The PDK used here is IHP SG13G2 with a modified .lib file: the timing, capacitance and power values were changed, while the .lef, .gds and wire RC files are unchanged. All results below are for the modified .lib, and differ from what the original PDK gives.

File: src/rtl/spi_pkg.sv
// Shared SPI receive/transmit definitions: frame size, mode constants and
// FSM state encodings used by the receiver and the matching transmitter.
package spi_pkg;

  localparam int FRAME_W_DEF     = 24;
  localparam int SYNC_STAGES_DEF = 2;

  // Mode 0: clock idles low, data sampled on the rising edge.
  localparam bit SPI_CPOL = 1'b0;
  localparam bit SPI_CPHA = 1'b0;

  typedef enum logic [1:0] {
    ST_IDLE  = 2'b00,
    ST_RECV  = 2'b01,
    ST_CHECK = 2'b10
  } spi_state_e;

endpackage

File: src/rtl/spi_sync.sv
// N-stage flop synchronizer for one asynchronous input, with a selectable
// reset level so each line powers up at its idle value.
module spi_sync #(
  parameter int   N       = 2,
  parameter logic RST_VAL = 1'b0
) (
  input  logic clk,
  input  logic rst,
  input  logic i_d,
  output logic o_q
);

  logic [N-1:0] r_sync;

  always_ff @(posedge clk or posedge rst) begin
    if (rst) r_sync <= {N{RST_VAL}};
    else     r_sync <= (r_sync << 1) | N'(i_d);
  end

  assign o_q = r_sync[N-1];

endmodule

File: src/rtl/spi_rx.sv
// Mode-0 SPI slave receiver: synchronizes the SPI lines into clk, shifts in
// MSB-first frames and hands complete frames out over a valid/ready port.
module spi_rx
  import spi_pkg::*;
#(
  parameter int FRAME_W     = FRAME_W_DEF,
  parameter int SYNC_STAGES = SYNC_STAGES_DEF
) (
  input  logic               clk,
  input  logic               RST,
  input  logic               spi_cs,
  input  logic               spi_clk,
  input  logic               spi_data,
  output logic [FRAME_W-1:0] rx_data,
  output logic               rx_valid,
  input  logic               rx_ready,
  output logic               frame_err,
  output logic               overflow,
  output logic               rx_busy
);

  localparam int CNT_W = $clog2(FRAME_W + 2);

  logic w_cs_s, w_sclk_s, w_data_s;
  logic r_cs_d, r_sclk_d;
  logic w_sclk_rise, w_cs_fall, w_cs_rise;

  spi_state_e r_state, w_state_nxt;

  logic [CNT_W-1:0]   r_cnt;
  logic [FRAME_W-1:0] r_shift;
  logic [FRAME_W-1:0] r_data;
  logic               r_valid, r_frame_err, r_overflow;
  logic               w_start, w_shift, w_load, w_ovf, w_err, w_hs, w_cnt_ok;

  // Equal depth on all three lines keeps data aligned with its clock edge.
  spi_sync #(.N(SYNC_STAGES), .RST_VAL(1'b1)) u_sync_cs (
    .clk(clk), .rst(RST), .i_d(spi_cs), .o_q(w_cs_s)
  );
  spi_sync #(.N(SYNC_STAGES), .RST_VAL(1'b0)) u_sync_sclk (
    .clk(clk), .rst(RST), .i_d(spi_clk), .o_q(w_sclk_s)
  );
  spi_sync #(.N(SYNC_STAGES), .RST_VAL(1'b0)) u_sync_data (
    .clk(clk), .rst(RST), .i_d(spi_data), .o_q(w_data_s)
  );

  assign w_sclk_rise = w_sclk_s & ~r_sclk_d;
  assign w_cs_fall   = ~w_cs_s & r_cs_d;
  assign w_cs_rise   = w_cs_s & ~r_cs_d;
  assign w_hs        = r_valid & rx_ready;
  assign w_cnt_ok    = (r_cnt == CNT_W'(FRAME_W));

  always_ff @(posedge clk or posedge RST) begin
    if (RST) r_state <= ST_IDLE;
    else     r_state <= w_state_nxt;
  end

  always_comb begin
    w_state_nxt = r_state;
    w_start     = 1'b0;
    w_shift     = 1'b0;
    w_load      = 1'b0;
    w_ovf       = 1'b0;
    w_err       = 1'b0;
    case (r_state)
      ST_IDLE: begin
        // Held-low select covers a new frame that began during ST_CHECK.
        if (w_cs_fall || (!w_cs_s && !r_cs_d)) begin
          w_state_nxt = ST_RECV;
          w_start     = 1'b1;
        end
      end
      ST_RECV: begin
        w_shift = w_sclk_rise;
        if (w_cs_rise) w_state_nxt = ST_CHECK;
      end
      ST_CHECK: begin
        w_state_nxt = ST_IDLE;
        if (w_cnt_ok) begin
          if (!r_valid || w_hs) w_load = 1'b1;
          else                  w_ovf  = 1'b1;
        end else begin
          w_err = 1'b1;
        end
      end
      default: w_state_nxt = ST_IDLE;
    endcase
  end

  always_ff @(posedge clk or posedge RST) begin
    if (RST) begin
      r_cs_d      <= 1'b1;
      r_sclk_d    <= 1'b0;
      r_cnt       <= '0;
      r_shift     <= '0;
      r_data      <= '0;
      r_valid     <= 1'b0;
      r_frame_err <= 1'b0;
      r_overflow  <= 1'b0;
    end else begin
      r_cs_d      <= w_cs_s;
      r_sclk_d    <= w_sclk_s;
      r_frame_err <= w_err;
      r_overflow  <= w_ovf;
      if (w_start) begin
        r_cnt   <= '0;
        r_shift <= '0;
      end else if (w_shift) begin
        r_shift <= {r_shift[FRAME_W-2:0], w_data_s};
        if (r_cnt != '1) r_cnt <= r_cnt + CNT_W'(1);
      end
      if (w_load) begin
        r_data  <= r_shift;
        r_valid <= 1'b1;
      end else if (w_hs) begin
        r_valid <= 1'b0;
      end
    end
  end

  assign rx_data   = r_data;
  assign rx_valid  = r_valid;
  assign frame_err = r_frame_err;
  assign overflow  = r_overflow;
  assign rx_busy   = (r_state != ST_IDLE);

endmodule
File: config.mk
export PLATFORM = ihp-sg13g2
export DESIGN_NAME = spi_rx
export DESIGN_NICKNAME = d
export VERILOG_FILES = /design/src/rtl/spi_pkg.sv /design/src/rtl/spi_sync.sv /design/src/rtl/spi_rx.sv
export SDC_FILE = /design/constraint.sdc
export NUM_CORES = 1
export LEC_CHECK = 0
export BUFFER_PORTS_ARGS = -buffer_cell sg13g2_buf_4
export CAP_MARGIN = 20
export CORE_ASPECT_RATIO = 0.7
export CORE_MARGIN = 25
export CORE_UTILIZATION = 40
export CTS_BUF_LIST = sg13g2_buf_8
export DETAILED_ROUTE_END_ITERATION = 12
export LIB_FILES = /design/modified/sg13g2_stdcell_typ_1p20V_25C.lib
export PLACE_DENSITY = 0.68
export SYNTH_ARGS = -nofsm -noshare
export SYNTH_HDL_FRONTEND = slang
export SYNTH_SLANG_ARGS = --single-unit
File: constraint.sdc
create_clock -name clk -period 1.96 [get_ports clk]
set_clock_uncertainty 0.1 [all_clocks]
set_input_delay 0.098 -clock clk [delete_from_list [all_inputs] [get_ports clk]]
set_output_delay 0.098 -clock clk [all_outputs]
set_load 0.005 [all_outputs]
File: ihp-sg13g2_excerpts/config.mk
# Excerpt of ihp-sg13g2/config.mk
# The design's config.mk overrides what is set with ?=.
export DONT_USE_CELLS += \
sg13g2_lgcp_1 \
sg13g2_sighold \
sg13g2_slgcp_1 \
sg13g2_dfrbp_2
export IO_PLACER_V ?= Metal2
export IO_PLACER_H ?= Metal3
export MIN_ROUTING_LAYER    ?= Metal2
export MAX_ROUTING_LAYER    ?= Metal5
File: ihp-sg13g2_excerpts/tech.lef
# Excerpt of ihp-sg13g2/lef/sg13g2_tech.lef
LAYER Metal1
  TYPE ROUTING ;
  DIRECTION HORIZONTAL ;
  PITCH 0.42 ;
  WIDTH 0.16 ;
END Metal1
LAYER Metal2
  TYPE ROUTING ;
  DIRECTION VERTICAL ;
  PITCH 0.48 ;
  WIDTH 0.20 ;
END Metal2
LAYER Metal3
  TYPE ROUTING ;
  DIRECTION HORIZONTAL ;
  PITCH 0.42 ;
  WIDTH 0.20 ;
END Metal3
LAYER Metal4
  TYPE ROUTING ;
  DIRECTION VERTICAL ;
  PITCH 0.48 ;
  WIDTH 0.20 ;
END Metal4
LAYER Metal5
  TYPE ROUTING ;
  DIRECTION HORIZONTAL ;
  PITCH 0.42 ;
  WIDTH 0.20 ;
END Metal5
# Excerpt of ihp-sg13g2/lef/sg13g2_stdcell.lef
SITE CoreSite
  CLASS CORE ;
  SIZE 0.48 BY 3.78 ;
END CoreSite
File: ihp-sg13g2_excerpts/setRC.tcl
# Excerpt of ihp-sg13g2/setRC.tcl
# kohm/um and pF/um, for estimates until the routed wires are extracted.
set_layer_rc -layer Metal2 -resistance 2.53519E-03 -capacitance 1.69121E-04
set_layer_rc -layer Metal3 -resistance 1.54329E-03 -capacitance 1.82832E-04
set_layer_rc -layer Metal4 -resistance 6.31424E-04 -capacitance 1.66454E-04
set_layer_rc -layer Metal5 -resistance 6.84051E-04 -capacitance 8.57431E-05
set_wire_rc -signal -resistance 2.07259E-03 -capacitance 1.73072E-04
set_wire_rc -clock -resistance 2.48603E-03 -capacitance 1.44812E-04
File: ihp-sg13g2_excerpts/modified/cells.lib
/* modified .lib (not the original values) */
/* Excerpt of the modified library that the flow read. It holds, for a selection of cell families,
   the type with the most total area after synthesis. It also covers part of the worst setup path
   after synthesis. Some of that path's arcs have their delay table, with only the index points near
   the path's slews and loads. Of an arc's conditions, only those that set its delay on the path are
   kept. Further tables are examples, with their first few index points only. Other cells,
   attributes and tables are omitted. */
/* /design/modified/sg13g2_stdcell_typ_1p20V_25C.lib (modified) */
library (sg13g2_stdcell_typ_1p20V_25C) {
  delay_model : table_lookup;
  capacitive_load_unit (1,pf);
  leakage_power_unit : "1pW";
  time_unit : "1ns";
  voltage_unit : "1V";
  input_threshold_pct_fall : 50;
  input_threshold_pct_rise : 50;
  nom_voltage : 1.2;
  output_threshold_pct_fall : 50;
  output_threshold_pct_rise : 50;
  slew_lower_threshold_pct_fall : 20;
  slew_lower_threshold_pct_rise : 20;
  slew_upper_threshold_pct_fall : 80;
  slew_upper_threshold_pct_rise : 80;
  power_lut_template (POWER_7x7ds1) {
    variable_1 : input_transition_time;
    variable_2 : total_output_net_capacitance;
  }
  lu_table_template (TIMING_DELAY_7x7ds1) {
    variable_1 : input_net_transition;
    variable_2 : total_output_net_capacitance;
  }
  power_lut_template (passive_POWER_7x1ds1) {
    variable_1 : input_transition_time;
  }
  cell (sg13g2_a21oi_1) {
    area : 9.072;
    cell_leakage_power : 91.5816;
    pin (Y) {
      direction : "output";
      function : "!((A1*A2)+B1)";
      max_capacitance : 0.3;
      timing () {
        related_pin : "A1";
        timing_sense : negative_unate;
        timing_type : combinational;
        cell_rise (TIMING_DELAY_7x7ds1) {
          index_1 ("0.0186, 0.0966");
          index_2 ("0.001, 0.0234, 0.039");
          values ( \
            "0.0600451, 0.22874, 0.343982", \
            "0.0929892, 0.270287, 0.386072" \
          );
        }
      }
    }
    pin (A1) {
      direction : "input";
      capacitance : 0.00406879;
      rise_capacitance : 0.00403099;
      fall_capacitance : 0.00410659;
    }
    pin (A2) {
      direction : "input";
      capacitance : 0.00411681;
      rise_capacitance : 0.00417936;
      fall_capacitance : 0.00405427;
    }
    pin (B1) {
      direction : "input";
      capacitance : 0.00388569;
      rise_capacitance : 0.00398088;
      fall_capacitance : 0.00379052;
    }
  }
  cell (sg13g2_and2_1) {
    area : 9.072;
    cell_leakage_power : 130.73;
    pin (X) {
      direction : "output";
      function : "(A*B)";
      max_capacitance : 0.3;
      timing () {
        related_pin : "A";
        timing_sense : positive_unate;
        timing_type : combinational;
        cell_rise (TIMING_DELAY_7x7ds1) {
          index_1 ("0.0186, 0.0966");
          index_2 ("0.001, 0.0234, 0.039");
          values ( \
            "0.079557, 0.162098, 0.214542", \
            "0.118185, 0.201894, 0.254246" \
          );
        }
      }
    }
    pin (A) {
      direction : "input";
      capacitance : 0.0030765;
      rise_capacitance : 0.00307869;
      fall_capacitance : 0.0030743;
    }
    pin (B) {
      direction : "input";
      capacitance : 0.00306871;
      rise_capacitance : 0.00313329;
      fall_capacitance : 0.00300412;
    }
  }
  cell (sg13g2_buf_16) {
    area : 45.36;
    cell_leakage_power : 1316.12;
    pin (X) {
      direction : "output";
      function : "A";
      max_capacitance : 4.8;
    }
    pin (A) {
      direction : "input";
      capacitance : 0.0172204;
      rise_capacitance : 0.0175092;
      fall_capacitance : 0.0169316;
    }
  }
  cell (sg13g2_buf_8) {
    area : 23.5872;
    pin (X) {
      direction : "output";
      function : "A";
      max_capacitance : 2.4;
      timing () {
        related_pin : "A";
        timing_sense : positive_unate;
        timing_type : combinational;
        cell_fall (TIMING_DELAY_7x7ds1) {
          index_1 ("0.0186, 0.0966, 0.174");
          index_2 ("0.001, 0.1872");
          values ( \
            "0.0851051, 0.173588", \
            "0.135267, 0.225384", \
            "0.168665, 0.261703" \
          );
        }
      }
    }
    pin (A) {
      direction : "input";
      capacitance : 0.00865144;
      rise_capacitance : 0.00879594;
      fall_capacitance : 0.00850695;
    }
  }
  cell (sg13g2_dfrbpq_1) {
    area : 48.9888;
    cell_leakage_power : 413.518;
    pin (Q) {
      direction : "output";
      function : "IQ";
      max_capacitance : 0.3;
      timing () {
        related_pin : "CLK";
        timing_sense : non_unate;
        timing_type : rising_edge;
        cell_fall (TIMING_DELAY_7x7ds1) {
          index_1 ("0.0186, 0.0966");
          index_2 ("0.001, 0.0234, 0.039");
          values ( \
            "0.140399, 0.190297, 0.221795", \
            "0.174624, 0.224636, 0.256259" \
          );
        }
      }
    }
    pin (CLK) {
      direction : "input";
      capacitance : 0.00246502;
      rise_capacitance : 0.00264272;
      fall_capacitance : 0.00225769;
      internal_power () {
        rise_power (passive_POWER_7x1ds1) {
          index_1 ("0.0186, 0.0966");
          values ( \
            "0.00740136, 0.00714254" \
          );
        }
      }
    }
    pin (D) {
      direction : "input";
      capacitance : 0.00126346;
      rise_capacitance : 0.00125448;
      fall_capacitance : 0.00127245;
    }
    pin (RESET_B) {
      direction : "input";
      capacitance : 0.00452713;
      rise_capacitance : 0.00453597;
      fall_capacitance : 0.00451976;
    }
    ff (IQ,IQN) {
      clear : "RESET_B'";
      clocked_on : "CLK";
      next_state : "D";
    }
  }
  cell (sg13g2_inv_1) {
    area : 5.4432;
    cell_leakage_power : 40.9521;
    pin (Y) {
      direction : "output";
      function : "!(A)";
      max_capacitance : 0.3;
      timing () {
        related_pin : "A";
        timing_sense : negative_unate;
        timing_type : combinational;
        cell_rise (TIMING_DELAY_7x7ds1) {
          index_1 ("0.0186, 0.0966, 0.174");
          index_2 ("0.001, 0.0234, 0.039");
          values ( \
            "0.0242663, 0.100178, 0.151202", \
            "0.0470034, 0.150307, 0.203364", \
            "0.058362, 0.190015, 0.24926" \
          );
        }
      }
    }
    pin (A) {
      direction : "input";
      capacitance : 0.0030395;
      rise_capacitance : 0.00309435;
      fall_capacitance : 0.00298465;
    }
  }
  cell (sg13g2_mux2_1) {
    area : 18.144;
    cell_leakage_power : 312.851;
    pin (X) {
      direction : "output";
      function : "(!S*A0)+(S*A1)";
      max_capacitance : 0.3;
      timing () {
        related_pin : "S";
        timing_sense : negative_unate;
        timing_type : combinational;
        when : "(A0 * !A1)";
        cell_rise (TIMING_DELAY_7x7ds1) {
          index_1 ("0.0186, 0.0966, 0.174");
          index_2 ("0.001, 0.0234");
          values ( \
            "0.138674, 0.221765", \
            "0.178636, 0.261851", \
            "0.203488, 0.286672" \
          );
        }
      }
      internal_power () {
        related_pin : "S";
        rise_power (POWER_7x7ds1) {
          index_1 ("0.0186, 0.0966, 0.174");
          index_2 ("0.001, 0.0234");
          values ( \
            "0.00789679, 0.00822791", \
            "0.00781732, 0.00813166", \
            "0.00779018, 0.00804292" \
          );
        }
      }
    }
    pin (A0) {
      direction : "input";
      capacitance : 0.00375374;
      rise_capacitance : 0.00381106;
      fall_capacitance : 0.00369641;
    }
    pin (A1) {
      direction : "input";
      capacitance : 0.00389422;
      rise_capacitance : 0.00395132;
      fall_capacitance : 0.00383713;
    }
    pin (S) {
      direction : "input";
      capacitance : 0.00681792;
      rise_capacitance : 0.0068804;
      fall_capacitance : 0.00675544;
    }
  }
  cell (sg13g2_nand2_1) {
    area : 7.2576;
    cell_leakage_power : 99.9321;
    pin (Y) {
      direction : "output";
      function : "!(A*B)";
      max_capacitance : 0.3;
      internal_power () {
        related_pin : "B";
        rise_power (POWER_7x7ds1) {
          index_1 ("0.0186, 0.0966");
          index_2 ("0.001, 0.0234");
          values ( \
            "0.00113171, 0.00121731", \
            "0.0010432, 0.00113833" \
          );
        }
      }
    }
    pin (A) {
      direction : "input";
      capacitance : 0.00305909;
      rise_capacitance : 0.0031033;
      fall_capacitance : 0.00301487;
    }
    pin (B) {
      direction : "input";
      capacitance : 0.00315681;
      rise_capacitance : 0.00328179;
      fall_capacitance : 0.00303181;
    }
  }
  cell (sg13g2_nand4_1) {
    area : 10.8864;
    pin (Y) {
      direction : "output";
      function : "!(A*B*C*D)";
      max_capacitance : 0.3;
      timing () {
        related_pin : "C";
        timing_sense : negative_unate;
        timing_type : combinational;
        cell_fall (TIMING_DELAY_7x7ds1) {
          index_1 ("0.0186, 0.0966");
          index_2 ("0.001, 0.0234");
          values ( \
            "0.102155, 0.331677", \
            "0.135244, 0.370362" \
          );
        }
      }
    }
    pin (A) {
      direction : "input";
      capacitance : 0.00304329;
      rise_capacitance : 0.00307662;
      fall_capacitance : 0.00300995;
    }
    pin (B) {
      direction : "input";
      capacitance : 0.00319096;
      rise_capacitance : 0.0032934;
      fall_capacitance : 0.00308851;
    }
    pin (C) {
      direction : "input";
      capacitance : 0.00321081;
      rise_capacitance : 0.00332673;
      fall_capacitance : 0.0030949;
    }
    pin (D) {
      direction : "input";
      capacitance : 0.0031793;
      rise_capacitance : 0.00330855;
      fall_capacitance : 0.00305007;
    }
  }
  cell (sg13g2_nor2_1) {
    area : 7.2576;
    cell_leakage_power : 50.5833;
    pin (Y) {
      direction : "output";
      function : "!(A+B)";
      max_capacitance : 0.3;
    }
    pin (A) {
      direction : "input";
      capacitance : 0.00291905;
      rise_capacitance : 0.00289169;
      fall_capacitance : 0.00294641;
    }
    pin (B) {
      direction : "input";
      capacitance : 0.0028023;
      rise_capacitance : 0.00287306;
      fall_capacitance : 0.00273153;
    }
  }
  cell (sg13g2_nor3_2) {
    area : 16.3296;
    pin (Y) {
      direction : "output";
      function : "!(A+B+C)";
      max_capacitance : 0.6;
      timing () {
        related_pin : "A";
        timing_sense : negative_unate;
        timing_type : combinational;
        cell_rise (TIMING_DELAY_7x7ds1) {
          index_1 ("0.0186, 0.0966");
          index_2 ("0.001, 0.0468");
          values ( \
            "0.0726132, 0.285494", \
            "0.098686, 0.313946" \
          );
        }
      }
    }
    pin (A) {
      direction : "input";
      capacitance : 0.0055293;
      rise_capacitance : 0.00546615;
      fall_capacitance : 0.00559245;
    }
    pin (B) {
      direction : "input";
      capacitance : 0.00552173;
      rise_capacitance : 0.00552014;
      fall_capacitance : 0.0055233;
    }
    pin (C) {
      direction : "input";
      capacitance : 0.00534898;
      rise_capacitance : 0.00551342;
      fall_capacitance : 0.00518452;
    }
  }
  cell (sg13g2_o21ai_1) {
    area : 9.072;
    cell_leakage_power : 83.5824;
    pin (Y) {
      direction : "output";
      function : "!((A1+A2)*B1)";
      max_capacitance : 0.3;
      timing () {
        related_pin : "A1";
        timing_sense : negative_unate;
        timing_type : combinational;
        cell_rise (TIMING_DELAY_7x7ds1) {
          index_1 ("0.0186, 0.0966");
          index_2 ("0.001, 0.0234");
          values ( \
            "0.0842203, 0.28177", \
            "0.120139, 0.3226" \
          );
        }
      }
    }
    pin (A1) {
      direction : "input";
      capacitance : 0.0043493;
      rise_capacitance : 0.00446879;
      fall_capacitance : 0.00422981;
    }
    pin (A2) {
      direction : "input";
      capacitance : 0.00430937;
      rise_capacitance : 0.00455053;
      fall_capacitance : 0.00406822;
    }
    pin (B1) {
      direction : "input";
      capacitance : 0.00414042;
      rise_capacitance : 0.00425651;
      fall_capacitance : 0.00402434;
    }
  }
  cell (sg13g2_or2_1) {
    area : 9.072;
    cell_leakage_power : 134.427;
    pin (X) {
      direction : "output";
      function : "(A+B)";
      max_capacitance : 0.3;
      timing () {
        related_pin : "A";
        timing_sense : positive_unate;
        timing_type : combinational;
        cell_rise (TIMING_DELAY_7x7ds1) {
          index_1 ("0.0186, 0.0966, 0.174");
          index_2 ("0.001, 0.0234, 0.039");
          values ( \
            "0.0569304, 0.123564, 0.167432", \
            "0.0944657, 0.161628, 0.205549", \
            "0.118672, 0.186713, 0.230592" \
          );
        }
      }
    }
    pin (A) {
      direction : "input";
      capacitance : 0.00281437;
      rise_capacitance : 0.0028036;
      fall_capacitance : 0.00282514;
    }
    pin (B) {
      direction : "input";
      capacitance : 0.00261872;
      rise_capacitance : 0.00267781;
      fall_capacitance : 0.00255961;
    }
  }
}
(results with the modified .lib)
After elaboration in Yosys (flattened, before gate mapping)
Index checks and enable logic that the tools add are counted. W data, S select, Z words.

Memories kept: 0. Bits of input ports: 6. Logic and storage cells: 63. Latch bits: 0. Memory bits (writable): 0. Register bits: 66. Output and inout port bits: 28. ROM bits: 0.

Mux-type cells: 21. Multiply operators: 0. Equality and inequality tests: 6. Reduce and logical (&&, ||, !) cells: 13. Add/subtract/negate cells: 1. Shift-type cells: 0. Bitwise logic cells: 10. $lt $le $gt $ge: 0. Divide/modulo/power cells: 0.

Operators with widths (count): $mux W24 (2); $mux W5 (3); $mux W1 (13); $reduce_bool A2 Y1 (4); $or A2 B1 Y2 (3); $add A5 B1 Y5 const B (1); $eq A5 B5 Y1 const B (1); $ne A5 B5 Y1 const B (1); $and A1 B1 Y1 (4); $mux W2 (2); $ne A2 B2 Y1 const B (2); $pmux W2 S2 (1); $reduce_and A2 Y1 (2); $logic_not A1 Y1 (3); $not A1 Y1 (3); $eq A2 B1 Y1 const B (1); $eq A2 B2 Y1 const B (1); $logic_not A2 Y1 (1); $logic_or A1 B1 Y1 (2); $logic_and A1 B1 Y1 (1).

Depth between registers and ports, before layout
Depth in word-level cells: 7. Gate-level depth with buffers: 7. Gate-level depth less buffers: 4.

Cells and area by module
Synthesis repeated with hierarchy kept, for this count alone.

Cell total of the unflattened synthesis: 209. Area, all modules: 4833.6 sq um.

Modules (own cells, without submodules): spi_rx (cells each 198, area an instance 4503.3 sq um, instances 1, seq. area each 2939.3 sq um); spi_sync (u_sync_data ...) (cells each 3, area an instance 105.2 sq um, instances 2, seq. area each 98.0 sq um); spi_sync (u_sync_cs) (cells each 5, area an instance 119.8 sq um, instances 1, seq. area each 98.0 sq um).

Worst setup path after synthesis
Ideal clock, no wire load.

Path kind: flip-flop to flip-flop. Start: reg r_cnt[0]. End: reg r_data[0], in the netlist rx_data[0]. Arrival: 1164 ps. Clock period less this slack: 1373 ps. Data required time: 1751 ps. Library setup time: 109 ps. Path slack: 587 ps. Buffers on the path: 3. Stages on the path, launching flop included: 8. Path through: dfrbpq_1 buf_8 nor3_2 nand4_1 nand2b_1 buf_8 buf_16 mux2_1.

Longest elaborated chain between the ends: 3.

Ends and longest elaborated chain: start, declared (RTL line spi_rx.sv:30) `logic [CNT_W-1:0] r_cnt;`; start signal, assigned (RTL line spi_rx.sv:110) `if (r_cnt != '1) r_cnt <= r_cnt + CNT_W'(1);`; $eq A5 B5 Y1 (RTL line spi_rx.sv:51) `assign w_cnt_ok = (r_cnt == CNT_W'(FRAME_W));`; $mux W1 (RTL line spi_rx.sv:79) `if (w_cnt_ok) begin`; $mux W1 (RTL line spi_rx.sv:65) `case (r_state)`; end signal, assigned (RTL line spi_rx.sv:113) `r_data <= r_shift;`; end, declared (RTL line spi_rx.sv:32) `logic [FRAME_W-1:0] r_data;`.

Every way passes these cells. A chain may end at the register's enable or synchronous reset.

Worst setup path in the final report
Start: reg r_state[1]. End: reg r_data[13], in the netlist rx_data[13].

Longest elaborated chain between the ends: 2.

Ends and longest elaborated chain: start, declared (RTL line spi_rx.sv:28) `spi_state_e r_state, w_state_nxt;`; start signal, assigned (RTL line spi_rx.sv:55) `else r_state <= w_state_nxt;`; $eq A2 B2 Y1 (RTL line spi_rx.sv:65); $mux W1 (RTL line spi_rx.sv:65).

Every way passes these cells.

The excerpt's cells in the synthesized netlist
Cells by type: dfrbpq_1 (count 66, area of all instances 3233.3 sq um); mux2_1 (count 26, area of all instances 471.7 sq um); nand2_1 (count 47, area of all instances 341.1 sq um); a21oi_1 (count 26, area of all instances 235.9 sq um); buf_16 (count 2, area of all instances 90.7 sq um); buf_8 (count 2, area of all instances 47.2 sq um); inv_1 (count 7, area of all instances 38.1 sq um); and2_1 (count 4, area of all instances 36.3 sq um); o21ai_1 (count 4, area of all instances 36.3 sq um); nor2_1 (count 4, area of all instances 29.0 sq um); nand4_1 (count 2, area of all instances 21.8 sq um); nor3_2 (count 1, area of all instances 16.3 sq um); or2_1 (count 1, area of all instances 9.1 sq um); types not in the excerpt (9) (count 27, area of all instances 243.1 sq um); all cells (count 219, area of all instances 4849.9 sq um).

Slew, load and delay along the worst setup path after synthesis
Ideal clock, no wire load.

Path kind: flip-flop to flip-flop. Launch clock arrival: 0.0000 ns.

Arcs: dfrbpq_1 (pins CLK->Q, edge in and out rise->fall, slew at the input 0.0000 ns, fanout 1, output load 0.0085 pF, cell delay 0.1490 ns, arrival at the output 0.1490 ns); buf_8 (pins A->X, edge in and out fall->fall, slew at the input 0.0328 ns, fanout 9, output load 0.0318 pF, cell delay 0.1089 ns, arrival at the output 0.2578 ns); nor3_2 (pins A->Y, edge in and out fall->rise, slew at the input 0.0376 ns, fanout 1, output load 0.0033 pF, cell delay 0.0898 ns, arrival at the output 0.3476 ns); nand4_1 (pins C->Y, edge in and out rise->fall, slew at the input 0.0677 ns, fanout 3, output load 0.0081 pF, cell delay 0.1969 ns, arrival at the output 0.5446 ns); nand2b_1 (pins A_N->Y, edge in and out fall->fall, slew at the input 0.1672 ns, fanout 1, output load 0.0085 pF, cell delay 0.1878 ns, arrival at the output 0.7324 ns); buf_8 (pins A->X, edge in and out fall->fall, slew at the input 0.0857 ns, fanout 6, output load 0.0609 pF, cell delay 0.1572 ns, arrival at the output 0.8895 ns); buf_16 (pins A->X, edge in and out fall->fall, slew at the input 0.0539 ns, fanout 10, output load 0.0676 pF, cell delay 0.1240 ns, arrival at the output 1.0135 ns); mux2_1 (pins S->X, edge in and out fall->rise, slew at the input 0.0399 ns, fanout 1, output load 0.0012 pF, cell delay 0.1506 ns, arrival at the output 1.1640 ns).

Arrival: 1.1640 ns. Data required time: 1.7513 ns. Path slack: 0.5872 ns.

(results with the modified .lib)
==> results by group <==
Detailed routing
  • Routed wl Metal4: 73 microns
  • WL Metal2: 3660 microns
  • WL final: 7570 microns
  • Final antenna-violating net count: 0
  • DR iter-0 viols: 127
  • Vias per cell: 5.78
  • DR pass1 iterations: 4
  • Wire per inst: 25.0 microns
  • Drt drc: 0
  • Vias: 1752
  • Metal3 Routed Length: 3810 microns

Timing
  • Period utilization: 84.1%
  • FMAX: 607 MHz
  • Final-report hold violation count: 0
  • Actual slew at the worst max-slew pin: 0.399 ns
  • Max-fanout violation count: 1
  • Tmin final: 1.65 ns
  • Setup total negative slack: 0 ns
  • Final Max Slew Viols: 0
  • Final setup violation count: 0
  • RSZ-0062 raised after global routing: no
  • Rel. slew slack: 84.1%

Global route
  • Antenna violations before repair: 0
  • Total grt overflow: 0
  • Largest net degree at the start of global routing: 17
  • First-pass GRT wire length: 12300 microns
  • Vias in the first global route: 1900
  • Total track usage: 4.28%

Power
  • Power density over cell area: 349 nW/um^2
  • Peak VDD IR: 6150 uV
  • Static Leakage: 432 nW

Synthesis
  • Sequential element share of the synthesized area: 66.7%
  • FF+latch count, synth: 66
  • Mapped cell area: 4850 sq um
  • Cells after synthesis: 219
  • Synth cell types: 22
  • Net Count, Synth: 225
  • Yosys warns: 1
  • Mean Syn Cell Area: 22.1 sq um

Floorplan
  • Initial Util: 42.6%
  • Die Ht: 142 microns
  • Area of the core: 11400 sq um
  • Die span in x: 182 microns
  • Standard-cell rows: 23
  • # Taps: 0
  • Full die area: 25800 sq um
  • # IOs: 34

CTS
  • CTS sink cnt: 66
  • Post-CTS sizing: 0
  • Root Buffer: buf_8
  • Clk Latency, worst-skew pair: 0.31 ns
  • Hold Buf Count CTS: 4
  • Clock transition at path regs: 0.04 ns
  • CTS Buf Count: 17
  • CTS tree: done
  • Worst-case clock buffer depth: 2
  • Post-CTS setup buffer count: 0
  • H-tree levels: 4

Critical path
  • Critical Path Fanout Max: 8
  • Startpoint types: register
  • Cell Chain, Critical Path: nor2b_1, nand4_1, nand2b_1, buf_1, mux2_1
  • Max incr delay on CP: 0.36 ns
  • Worst Path Arrival: 1.75 ns
  • WP data required: 2.07 ns
  • Slowest-stage cell, CP: buf_1
  • Crit Path Class: reg2reg
  • R2r setup slk: 0.31 ns
  • Crit end category: register
  • Worst Reg-to-Reg Cells: 5

Run status
  • Outcome: finished with violations
  • Failing checks: fanout limit

Place
  • Placed cell count: 268
  • Placer Congestion: 0.504
  • Port-buffer cells: 33
  • Detailed Place HPWL: 5640 microns

Final layout
  • Share of layout cells above drive strength 1: 17.8%
  • Layout area overhead: 21.7%
  • Number of non-filler instances in the completed layout: 303
  • Ant diodes: 0
  • Final net count: 297

Flow run
  • Max-Cap Viols: 0

Worst hold path
  • Hold path depth: 0
  • HP Class: reg2reg
-- cell usage in the layout (no fill, tap or decap), types with 4 or more instances in the layout --
cell           instances
a21oi_1               26
and2_1                 4
buf_1                 27
buf_4                 34
buf_8                 18
dfrbpq_1              66
dlygate4sd3_1          4
inv_1                 21
mux2_1                26
nand2_1               47
nand2b_1               4
nand3_1                6
nor2_1                 4
o21ai_1                4
-- final timing paths --
| kind | from | endpoint |
|---|---|---|
| max in group asynchronous | RST | rx_data[9]$_DFFE_PP0P_ |
| max reg2reg | r_state[1]$_DFFE_PP0P_ | rx_data[13]$_DFFE_PP0P_ |
| min | u_sync_cs.r_sync[0]$_DFF_PP1_ | u_sync_cs.r_sync[1]$_DFF_PP1_ |
| max | r_state[1]$_DFFE_PP0P_ | rx_data[13]$_DFFE_PP0P_ |
| min in group asynchronous | RST | r_shift[21]$_DFFE_PP0P_ |
| min reg2reg | u_sync_cs.r_sync[0]$_DFF_PP1_ | u_sync_cs.r_sync[1]$_DFF_PP1_ |
-- routing by layer --
metal	up-vias	global-route usage (%)	part of all wire, %
Metal5	-	0	0.22
Metal4	3	0	0.96
Metal3	22	7.76	50
Metal2	787	9.56	48
Metal1	940	-	-
-- state kept, by name, summed over array words and instances, names as in the netlist --
register	cells
rx_valid	1
overflow	1
r_state	2
r_cnt	5
frame_err	1
u_sync_sclk.r_sync	2
u_sync_cs.r_sync	2
r_sclk_d	1
r_shift	24
r_cs_d	1
rx_data	24
u_sync_data.r_sync	2
-- critical path: cells and delay by family, from the launching register on --
kind / cells / cell delay (ns)
AND/OR/NAND/NOR: 3 / 0.65
buffers and inverters: 1 / 0.36
multiplexers: 1 / 0.24
flip-flops: 1 / 0.19
-- final cells by class --
cell class	count	area, sq um
Timing Repair Buffer	66	778
Multi-Input combinational cell	133	1370
Clock buffer	17	401
Fill cell	628	5490
Inverter	7	38.1
Sequential cell	66	3230
Clock inverter	14	76.2
-- synth_stat cells, drive strengths merged --
cell type	n	share of area, %
a21oi	26	4.9
and2	4	0.75
and4	1	0.30
buf	13	4.2
dfrbpq	66	67
inv	7	0.79
mux2	26	9.7
nand2	47	7.0
nand2b	5	1.0
nand3	6	1.1
nand4	2	0.45
nor2	4	0.60
nor2b	3	0.56
nor3	3	0.71
nor4	1	0.22
o21ai	4	0.75
or2	1	0.19
-- kinds of logic after synthesis --
logic type,share of synthesized area [%]
and+or+nand+nor,13.0
DFF,66.7
AOI/OAI and AO/OA,5.61
muxes,9.73
buffers and inverters,5.01
-- through the flow --
stage                     power, mW  cell area (sq um)  util (%)  hold slack (ns)  setup WS (ns)
after CTS                      2.08               5900      51.8           0.0770          0.288
after global routing           2.15               5900      51.8           0.0842          0.131
final                          2.06               5900      51.8           0.0765          0.313
after detailed placement       1.34               5360      47.0           0.0668          0.297
after floorplan                1.31               4850         -           0.0273          0.381
after global placement         1.34               5360      47.0           0.0665          0.393
-- report_power, final --
| part | total [mW] | internal, mW | switching [mW] |
|---|---|---|---|
| logic | 0.0802 | 0.0214 | 0.0588 |
| registers | 1.25 | 1.23 | 0.0131 |
| clock network | 0.729 | 0.362 | 0.367 |
Note: power is estimated with default switching activity, not from simulation.
